--- src/rtl/data_mem_ctrl.sv ---
// Data-side memory controller: core request/response handshake onto a synchronous single-port RAM.
// Optional bus_err output for out-of-range accesses is enabled by DATA_MEM_CTRL_BUS_ERR_EN.
module data_mem_ctrl #(
   parameter int unsigned WIDTH       = 32,
   parameter int unsigned ADDR_WIDTH  = 10,
   parameter int unsigned RAM_LATENCY = 1
) (
   input  logic                  clk,
   input  logic                  reset,
   input  logic                  request,
   input  logic                  wren,
   input  logic [WIDTH-1:0]      address,
   input  logic [WIDTH-1:0]      writedata,
   output logic                  response,
   output logic [WIDTH-1:0]      readdata,
   output logic [ADDR_WIDTH-1:0] ram_addr,
   output logic                  ram_wren,
   output logic                  ram_rden,
   output logic [WIDTH-1:0]      ram_wdata,
`ifdef DATA_MEM_CTRL_BUS_ERR_EN
   output logic                  bus_err,
`endif
   input  logic [WIDTH-1:0]      ram_rdata
);

   localparam int unsigned CntW = 3;

   typedef enum logic [2:0] {StIdle, StIssue, StWait, StResp, StHold} state_e;

   state_e          state_q;
   logic            wr_q;
   logic            oor_q;
   logic [CntW-1:0] cnt_q;
   logic            oor_in;

   // Any address bit above the RAM word-address range marks the access out of range.
   assign oor_in = |(address >> ADDR_WIDTH);

   always_ff @(posedge clk or posedge reset) begin
      if (reset) begin
         state_q   <= StIdle;
         wr_q      <= 1'b0;
         oor_q     <= 1'b0;
         cnt_q     <= '0;
         response  <= 1'b0;
         readdata  <= '0;
         ram_addr  <= '0;
         ram_wren  <= 1'b0;
         ram_rden  <= 1'b0;
         ram_wdata <= '0;
`ifdef DATA_MEM_CTRL_BUS_ERR_EN
         bus_err   <= 1'b0;
`endif
      end else begin
         response <= 1'b0;
         ram_wren <= 1'b0;
         ram_rden <= 1'b0;
`ifdef DATA_MEM_CTRL_BUS_ERR_EN
         bus_err  <= 1'b0;
`endif
         unique case (state_q)
            StIdle: begin
               if (request) begin
                  wr_q     <= wren;
                  oor_q    <= oor_in;
                  ram_addr <= address[ADDR_WIDTH-1:0];
                  if (wren) begin
                     ram_wdata <= writedata;
                  end
                  // RAM strobes are registered here so they are high exactly during ISSUE.
                  ram_wren <= wren & ~oor_in;
                  ram_rden <= ~wren & ~oor_in;
                  state_q  <= StIssue;
               end
            end
            StIssue: begin
               if (!wr_q) begin
                  cnt_q <= CntW'(RAM_LATENCY - 1);
               end
               if (!wr_q && (RAM_LATENCY > 1)) begin
                  state_q <= StWait;
               end else begin
                  state_q <= StResp;
               end
            end
            StWait: begin
               cnt_q <= cnt_q - 1'b1;
               if (cnt_q == CntW'(1)) begin
                  state_q <= StResp;
               end
            end
            StResp: begin
               // ram_rdata is taken as RESP is left: RAM_LATENCY full cycles after ram_addr.
               if (!wr_q) begin
                  readdata <= oor_q ? '0 : ram_rdata;
               end
               response <= 1'b1;
`ifdef DATA_MEM_CTRL_BUS_ERR_EN
               bus_err  <= oor_q;
`endif
               state_q  <= StHold;
            end
            StHold: begin
               if (!request) begin
                  state_q <= StIdle;
               end
            end
            default: state_q <= StIdle;
         endcase
      end
   end

endmodule

--- config.mk ---
export PLATFORM = asap7
export DESIGN_NAME = data_mem_ctrl
export DESIGN_NICKNAME = d
export VERILOG_FILES = /design/src/rtl/data_mem_ctrl.sv
export SDC_FILE = /design/constraint.sdc
export NUM_CORES = 1
export LEC_CHECK = 0
export ABC_AREA = 1
export CAP_MARGIN = 10
export CORE_UTILIZATION = 50
export CORNER = TC
export CTS_CLUSTER_SIZE = 40
export DETAILED_ROUTE_END_ITERATION = 10
export DONT_BUFFER_PORTS = 1
export PLACE_DENSITY = 0.78
export SLEW_MARGIN = 20
export SYNTH_ARGS = -nofsm -noshare
export SYNTH_HDL_FRONTEND = slang
export SYNTH_SLANG_ARGS = --single-unit
--- constraint.sdc ---
# times in ps, capacitances in fF
create_clock -name clk -period 300 [get_ports clk]
set_input_delay 0 -clock clk [delete_from_list [all_inputs] [get_ports clk]]
set_output_delay 0 -clock clk [all_outputs]
set_load 0.5 [all_outputs]
=== After elaboration in Yosys (flattened, before gate mapping) ===
Cells that the tools add are included.

* Input bits: 100
* Word-level logic and storage cells: 45
* Bits in registers: 85
* Output and inout bits: 77

* Eq/ne operators: 9
* Muxes and demuxes: 12
* Reduce and logical (&&, ||, !) cells: 8
* Bitwise gates (word level): 5
* Add/subtract/negate cells: 1

{| class="wikitable"
|+ Operators with widths
! cell !! count
|-
| two-way mux 32 bit || 1
|-
| OR reduction 22 bit || 1
|-
| one-hot mux 3 bit (5 select lines) || 1
|-
| two-way mux 3 bit || 4
|-
| inequality test 2 bit, second input constant || 4
|-
| equality test 3 x 1 -> 1 bit, second input constant || 2
|-
| equality test 3 x 2 -> 1 bit, second input constant || 2
|-
| one-hot mux 3 bit (2 select lines) || 1
|-
| AND reduction 2 bit || 3
|-
| AND reduction 3 bit || 2
|-
| two-way mux 1 bit || 5
|-
| equality test 3 bit, second input constant || 1
|-
| zero test 3 bit || 1
|-
| inverter 1 bit || 3
|-
| subtractor 3 x 1 -> 3 bit, second input constant || 1
|-
| AND 1 bit || 2
|-
| nonzero test 2 bit || 1
|}

=== Depth between registers and ports, before layout ===
Gate-level depths: netlist (run 1).

* Depth after elaboration: 5
* Depth in mapped cells: 7
* Mapped depth without buffers: 6

=== Least setup slack after synthesis (run 1) ===
Ideal clock, no wire load.

* Kind: flip-flop to flip-flop
* From: reg state_q[1]
* To: reg ram_wdata[0]
* Arrival: 209.0 ps
* Stages on the path, launching flop included: 7
* Data required time: 273.1 ps
* Library setup time: 26.9 ps
* Setup slack: 64.0 ps
* Path buffers: 2
* Clock period less this slack: 236.0 ps
* Cell sequence: DFFASRHQNx1 -> AND2x2 -> NAND2x2 -> NOR2x1 -> BUFx6f -> BUFx3 -> OAI21x1

* Cells in the longest elaborated chain, start to end: 2

{| class="wikitable"
|+ Ends and longest elaborated chain
! item !! line !! RTL
|-
| start: declaration || 30 || <nowiki>state_e state_q;</nowiki>
|-
| start signal: assignment || 41 || <nowiki>state_q <= StIdle;</nowiki>
|-
| start signal: assignment || 73 || <nowiki>state_q <= StIssue;</nowiki>
|-
| start signal: assignment || 81 || <nowiki>state_q <= StWait;</nowiki>
|-
| zero test 3 bit || 61 || <nowiki>unique case (state_q)</nowiki>
|-
| AND reduction 3 bit (no line) || - ||
|-
| end signal: assignment || 68 || <nowiki>ram_wdata <= writedata;</nowiki>
|-
| end: declaration || 19 || <nowiki>output logic [WIDTH-1:0] ram_wdata,</nowiki>
|}

No other way between the ends.
A chain may end at the register's enable or synchronous reset.

=== Worst setup path after layout (run 1) ===
* From: reg state_q[2]
* To: reg ram_wdata[31]

The elaborated chain is that of the path after synthesis.

==> impl.org, run 1 <==
** Synthesis
- Count of different cell masters after synthesis :: 24
- The share of synthesized area in the top cell type comes to 50.9%.
- The most common cell in the synthesized netlist is INVx1_ASAP7_75t_R.
- By area the synthesized netlist is led by DFFASRHQNx1_ASAP7_75t_R, OAI21x1_ASAP7_75t_R, NAND2x1_ASAP7_75t_R, NAND2x2_ASAP7_75t_R, INVx1_ASAP7_75t_R.
- The most used flip-flop cell after synthesis is DFFASRHQNx1_ASAP7_75t_R.
- Of the synthesized area, sequential elements account for 50.9%.
- Each instance of the synthesized netlist takes up on average 0.148 µm².
- Counting flops and latches in the post-synthesis netlist gives 85.
- Warning count from the yosys run :: 1
- Top cell type by total area after synthesis :: DFFASRHQNx1_ASAP7_75t_R
- Of all flip-flops after synthesis, the portion carrying an async set or reset was 100%.
- Area of the mapped netlist :: 63.3 µm²
- Top post-synthesis cells by count :: INVx1_ASAP7_75t_R, DFFASRHQNx1_ASAP7_75t_R, NAND2x1_ASAP7_75t_R, OAI21x1_ASAP7_75t_R, NAND2x2_ASAP7_75t_R
- Synthesized instance count :: roughly 430

** Global route
- Vias in the first global route :: between 4000 and 5000
- Pin count of the biggest net entering global routing :: 55
- Wire length of the first global-routing pass :: around 2100 µm
- GR Overflow Total :: 0
- In the global route stage, overall resource usage came out at 9.20%.

** Floorplan
- The die is 13.3 µm wide.
- The floorplan has 41 rows.
- Once the floorplan was initialized, standard cells occupied between 50% and 60% of the core.
- The floorplan step defined a core boundary enclosing about 120 µm².
- DIE HEIGHT :: 13.3 µm
- 177 I/O pins were placed.
- The floorplan step defined a die boundary enclosing approximately 180 µm².

** Critical path
- The most numerous cell type found on the critical path is BUFx2_ASAP7_75t_R.
- Traced cell by cell, the critical path runs through AND2x2 > NAND2x2 > NOR2x1 > BUFx6f > NAND2x1 > BUFx2 > OAI21x1 > BUFx2.
- Worst Path Max Fanout :: 30
- Critical-path top delay cell :: DFFASRHQNx1_ASAP7_75t_R
- Delay contributed by the slowest stage of the critical path :: about 72 ps
- STA puts the critical path data required time at 361 ps.
- Kind of capture point of the worst setup path :: register
- By startpoint and endpoint, the worst setup path is classified as register to register.
- Worst EP arrival :: 351 ps
- Crit path launch type :: register

** STA
- Final Critical Period :: 289 ps
- Post-route clock period utilization :: between 90 and 100%
- WHS :: -44.6 ps
- In this run the tightest slew margin relative to its limit is about 54%.
- Setup violations remaining at the end of the flow were counted as 0.
- Clock skew on the completed layout was measured at 4.03 ps.
- PnR worst setup slack :: 10.7 ps
- Final Slew Violations :: 0
- Max Freq :: 3.46 GHz
- Summed negative setup slack over all endpoints :: 0 ps
- At the pin with the least slew margin, the transition time is ~150 ps.
- The final-report hold violation count is 41.
- Setup repair after global routing missed its margin :: false

** Job
- Max-cap violations in this run came to 0.

** Clock network
- Counting every sink on the clock net gives 85.
- The H-tree was split into 3 levels.
- Post-CTS clock slew at the launch and capture registers of the worst setup and hold paths :: 26 ps
- Total clock buffers created by CTS :: 9
- TritonCTS built the clock tree.
- Clock tree synthesis selected as its root buffer the cell BUFx4_ASAP7_75t_R.
- Once the clock tree was built, the resizer swapped 0 gates to a different size.
- The longest clock path from root to sink contains 2 buffers.
- For the worst-skew pair, the clock arrives at the later sink with an insertion delay of 64 ps.
- Post-CTS setup-driven buffer insertion count :: 0

** Status
- Violated checks :: hold timing
- The run finished, with violations left.

** Power
- Max VDD drop :: 6.20 mV
- Static Leak :: 0.0705 µW
- Pwr/cell area :: 13000 nW/µm²

** Route
- Total wirelength of the detailed-routed design :: 1540 µm
- After detailed routing, the number of vias per cell comes to 5.91.
- The first routing iteration left between 80 and 90 violations.
- Before antenna repair, the detailed router went through 4 iterations.
- Total via count after detailed routing :: approximately 5100
- Number of nets still failing antenna checks after routing :: 0
- In the routed design, unresolved DRC markers number 0.
- DR WL/cell :: 1.78 µm

** Finish
- Synth-to-Final Area Change :: 40.9%
- Net count of the finished layout :: 880
- Final cell area excluding filler cells :: 89.2 µm²
- Antenna cells :: 0
- In the final layout, the share of cells above drive strength 1 is 42.8%.

** Placed design
- Input and output buffers added on the ports amount to 0.
- At the end of routability-driven placement, the weighted congestion stood at 0.561.
- Summed over all nets, the half-perimeter wirelength after detailed placement is 944 µm.
- Timing analysis after detailed placement gives a worst setup slack of 45.2 ps.
- Summing all placed instances gives a cell area of 68.0 µm².

** Min path
- The tightest min-delay check is of the primary input to register type.
==> final timing paths <==
| check | start | to | slack [ps] | depth (start not counted) |
|---|---|---|---|---|
| max in group asynchronous | reset | cnt_q[2] | 238 | 6 |
| min in group asynchronous | reset | readdata[26] | 8 | 6 |
| setup / recovery | state_q[2] | ram_wdata[31] | 11 | 8 |
| hold reg to reg | cnt_q[2] | cnt_q[2] | 56 | 1 |
| hold / removal | writedata[30] | ram_wdata[30] | -45 | 3 |
| setup reg to reg | state_q[2] | ram_wdata[31] | 11 | 8 |
==> sequential cells by signal, indices dropped and copies added (netlist names) <==
register / count
cnt_q: 3
oor_q: 1
ram_addr: 10
ram_rden: 1
ram_wdata: 32
ram_wren: 1
readdata: 32
response: 1
state_q: 3
wr_q: 1
==> per-stage QoR <==
stage | power (µW) | utilization [%] | hold slack [ps] | cells
floorplan | 807 | - | 0.259 | 512
global placement | 815 | 54.9 | 1.09 | 584
detailed placement | 824 | 54.9 | 1.80 | 584
CTS | 1090 | 63.6 | -65.2 | 722
global route | 1200 | 72.1 | -49.4 | 867
finish | 1160 | 72.1 | -44.6 | 867
==> critical path: cells and delay by family (launching register included) <==
family                 cells  cell delay (ps)
and+or+nand+nor            4              107
buffers and inverters      3               78
DFF                        1               72
AOI/OAI and AO/OA          1               10
==> repair_timing <==
action / in CTS / in global routing
endpoints found under the setup margin: 0 / 0
hold endpoints to repair: 110 / 110
hold buffers: 122 / 145
==> cells in the final DEF, fill, tap and decap left out, types with 2 or more instances in the layout <==
cell type,count
NOR2x1_ASAP7_75t_R,17
INVx2_ASAP7_75t_R,2
BUFx6f_ASAP7_75t_R,3
AND3x1_ASAP7_75t_R,12
BUFx4_ASAP7_75t_R,9
TIEHIx1_ASAP7_75t_R,85
NAND2x2_ASAP7_75t_R,30
NAND2x1_ASAP7_75t_R,78
BUFx8_ASAP7_75t_R,2
AO21x1_ASAP7_75t_R,12
INVx1_ASAP7_75t_R,85
BUFx3_ASAP7_75t_R,8
BUFx2_ASAP7_75t_R,267
NOR3x1_ASAP7_75t_R,2
DFFASRHQNx1_ASAP7_75t_R,85
INVx4_ASAP7_75t_R,2
OAI21x1_ASAP7_75t_R,68
OR2x2_ASAP7_75t_R,2
AOI211x1_ASAP7_75t_R,2
AND2x2_ASAP7_75t_R,6
==> metal layers <==
layer	routed length (µm)	up-vias	share of wire, %	GRT usage [%]
M1	-	1900	-	-
M2	439	2714	29	18.1
M3	796	406	52	17.7
M4	182	108	12	4.34
M5	120	0	7.8	5.78
M6	0	0	0	0
M7	0	-	0	0
==> power by group <==
part / total (µW) / internal [µW] / leakage, µW / switching (µW)
Sequential: 482 / 406 / 0.0135 / 76.3
Combinational: 461 / 202 / 0.0547 / 259
Clock: 214 / 96.8 / 0.00227 / 117
==> area by class of cell <==
| class | count | area [µm²] |
|---|---|---|
| sequential | 85 | 32.2 |
| tap | 82 | 2.39 |
| clock buffer | 12 | 1.47 |
| multi-input combinational | 234 | 24.7 |
| fill | 490 | 34.5 |
| timing repair buffer | 278 | 20.6 |
| tie | 85 | 3.72 |
| clock inverter | 4 | 0.350 |
| inverter | 87 | 3.83 |
==> cells by family (layout without fill, tap and decap cells) <==
kind of cell	Yosys count	count (layout)	synth area share [%]
AOI/OAI and AO/OA	84	84	15.1
xor gates and xnor gates	1	1	0.253
buffers and inverters	108	381	10.1
DFF	85	85	50.9
other	1	85	0.0691
and+or+nand+nor	149	149	23.6
(Power assumes the default switching activity.)
==> run 2, diff against run 1 <==
Settings changed: CTS_BUF_LIST set to BUFx4_ASAP7_75t_R.
==> run 2 against run 1 <==
The flow still finishes with violations (hold timing). Clock power decreased by 15%. Power decreased by 2.7%. Design area decreased by 0.42%. Sequential power about the same. Register-to-register slack improved by 3 ps. Sequential share of layout area increased by 0.15 points. Maximum frequency increased by 1.0%. Largest cell class unchanged. Highest routed layer unchanged.
==> impl.org, run 2 (synthesized netlist as in run 1, its figures left out) <==
** Status
- Run status :: complete, but fails checks (unchanged)
- Violated checks: hold timing (unchanged).

** Floorplan
- Number of placement rows :: 41 (unchanged)
- Effective utilization at floorplan :: 51.2% (unchanged)
- The y dimension of the die is 13.3 µm (unchanged).
- I/O pin total :: 177 (unchanged)
- Area of the core :: 124 µm² (unchanged)
- Full die area :: 176 µm² (unchanged)
- The width of the die was 13.3 µm (unchanged).

** Critical path
- Crit path launch type :: register (unchanged)
- The endpoint kind of the worst setup timing path is a register (unchanged).
- Worst Path Max Fanout :: 30 (unchanged)
- The standard cell with the maximum stage delay on the critical path was DFFASRHQNx1_ASAP7_75t_R (unchanged).
- The largest delay contributor family on the critical path is simple AND/OR/NAND/NOR gates (unchanged).
- Cell breakdown of the critical path :: AND2x2 > NAND2x2 > NOR2x1 > BUFx6f > NAND2x1 > BUFx2 > OAI21x1 > BUFx2 (unchanged)
- The critical path buffer and inverter count is 3 (unchanged).
- Delay contributed by the slowest stage of the critical path :: 72 ps (about the same)
- Critical path's most frequent cell :: BUFx2_ASAP7_75t_R (unchanged)
- The endpoint arrival time on the critical path is 348 ps (was 351 ps).
- The worst path required time came to 362 ps (was 361 ps).
- Crit Path Category :: register to register (unchanged)

** Clock network
- The maximum count of clock buffers along a single path is 2 (unchanged).
- TritonCTS clock tree :: built (unchanged)
- The number of gates given a new drive strength after cts was 0 (unchanged).
- The hold buffer count at cts was 122 (unchanged).
- Sinks on the clock net :: 85 (unchanged)
- The deepest level of the CTS H-tree is 3 (unchanged).
- Later-pin clock latency in the skew report :: 64 ps (about the same)
- The number of buffers inserted during clock tree synthesis is 9 (unchanged).
- Post-CTS setup-driven buffer insertion count :: 0 (unchanged)
- The clock slew at the register clock pins of the worst setup and hold paths came to 27 ps (was 26 ps).
- The buffer type at the clock tree root is BUFx4_ASAP7_75t_R (unchanged).

** Global route
- Pin count of the biggest net entering global routing :: 55 (unchanged)
- The wire length of the first global-routing pass came to 2060 µm (unchanged).
- The total global routing track utilization is 9.21% (was 9.20%).
- Vias in the first global route :: 4257 (was 4277)
- The aggregate global routing overflow is 0 (unchanged).

** STA
- Setup repair after global routing missed its margin: false (unchanged).
- Headroom to the max-slew limit :: 55.0% (was 53.6%)
- Clock Skew :: 3.86 ps (was 4.03 ps)
- The worst path setup slack after routing was 13.5 ps (was 10.7 ps).
- Final Slew Violations :: 0 (unchanged)
- The minimum hold slack is -45.9 ps (was -44.6 ps).
- Final Critical Period :: 286 ps (was 289 ps)
- The final cycle utilization of the critical path was 95.5% (was 96.4%).
- Max Freq :: 3.49 GHz (was 3.46 GHz)
- Hold violation count in the final report :: 46 (was 41)
- The final setup violation count came to 0 (unchanged).
- Worst Tran Pin Value :: 144 ps (was 148 ps)
- Summed negative setup slack over all endpoints :: 0 ps (unchanged)

** Route
- The mean number of vias per cell is 5.89 (was 5.91).
- Detailed-router iteration count before antenna repair :: 4 (unchanged)
- The DRC violation total after the first TritonRoute iteration came to 98 (was 81).
- The M2 routed wirelength after detailed routing is 438 µm (was 439 µm).
- The wire length per cell after detailed routing came to 1.79 µm (was 1.78 µm).
- The total number of vias came to 5105 (was 5128).
- The total detailed-routing wirelength is 1550 µm (was 1540 µm).
- Remaining DRCs :: 0 (unchanged)
- The number of routed nets with antenna violations was 0 (unchanged).
- The M3 wire length is 798 µm (was 796 µm).
- M4 routed WL :: 188 µm (was 182 µm)
- Highest routed layer :: M5 (unchanged)

** Finish
- Most frequent cells in the layout :: BUFx2_ASAP7_75t_R, INVx1_ASAP7_75t_R, DFFASRHQNx1_ASAP7_75t_R, TIEHIx1_ASAP7_75t_R, NAND2x1_ASAP7_75t_R (unchanged)
- The most common library cell in the layout ignoring fill and taps was BUFx2_ASAP7_75t_R (unchanged).
- Synth-to-Final Area Change :: 40.3% (was 40.9%)
- Top Registers: ram_wdata x32, readdata x32, ram_addr x10 (unchanged).
- Antenna cells :: 0 (unchanged)
- The final non-filler cell total came to 867 (unchanged).
- Ratio of cells with drive above 1 in the final layout :: 42.8% (unchanged)
- Count of fill cells added during filler insertion :: 514 (was 490)
- Net count of the finished layout :: 880 (unchanged)

** Power
- Pwr/cell area :: 12700 nW/µm² (was 13000 nW/µm²)
- The maximum vdd ir drop was 5.90 mV (was 6.20 mV).
- Static Leak :: 0.0699 µW (was 0.0705 µW)

** Placed design
- Number of buffers inserted by port buffering :: 0 (unchanged)
- Place WS :: 45.2 ps (unchanged)
- Detail Placement HPWL :: 944 µm (unchanged)
- Gp weighted congestion :: 0.561 (unchanged)
- The total placed cells including tap cells came to 584 (unchanged).

** Job
- Max_cap viols :: 0 (unchanged)

** Min path
- The type of the worst min-delay path is primary input to register (unchanged).
[run 2: cell types whose count changed in the layout (fill, tap and decap cells not counted), sizes merged]
cell	previous run	this run
BUF	290	287
INV	91	94
[run 2: final cells by class]
cell class | count | area (µm²) | share of cell area [%]
Tie cell | 85 | 3.72 | 4.18
Clock inverter | 7 | 0.525 | 0.591
Clock buffer | 9 | 0.919 | 1.03
Timing Repair Buffer | 278 | 20.6 | 23.2
Sequential cell | 85 | 32.2 | 36.3
Inverter | 87 | 3.83 | 4.32
Multi-Input combinational cell | 234 | 24.7 | 27.7
Tap cell | 82 | 2.39 | 2.69
[run 2: metal layers]
metal,vias to the layer above,GRT usage [%]
M1,1900,-
M2,2662,18.1
M3,425,17.7
M4,118,4.34
M5,0,5.78
M6,0,0
M7,-,0
[run 2: final timing paths]
kind	from	end	slack (ps)	cells after the start
max	state_q[2]	ram_wdata[4]	14	8
min	writedata[30]	ram_wdata[30]	-46	3
max reg2reg	state_q[2]	ram_wdata[4]	14	8
min reg2reg	cnt_q[2]	cnt_q[2]	56	1
max in group asynchronous	reset	ram_wdata[28]	240	6
min in group asynchronous	reset	readdata[26]	9	6
[run 2: worst reg2reg max path: stages, from the launching register on]
cell	delay, ps
DFFASRHQNx1_ASAP7_75t_R	72
AND2x2_ASAP7_75t_R	45
NAND2x2_ASAP7_75t_R	21
NOR2x1_ASAP7_75t_R	19
BUFx6f_ASAP7_75t_R	33
NAND2x1_ASAP7_75t_R	40
BUFx2_ASAP7_75t_R	24
OAI21x1_ASAP7_75t_R	10
BUFx2_ASAP7_75t_R	22
[run 2: report_power, final]
part | internal (µW) | total [µW] | leakage (µW) | switching [µW]
Combinational | 202 | 462 | 0.0547 | 260
Sequential | 406 | 482 | 0.0135 | 76.3
Clock | 63.4 | 182 | 0.00164 | 119
[run 2: per-stage QoR]
step | instance area [µm²] | util, % | total power [µW]
floorplan | 67.0 | - | 807
global placement | 68.0 | 54.9 | 815
detailed placement | 68.0 | 54.9 | 824
CTS | 78.3 | 63.3 | 1060
global route | 88.9 | 71.8 | 1170
finish | 88.9 | 71.8 | 1130
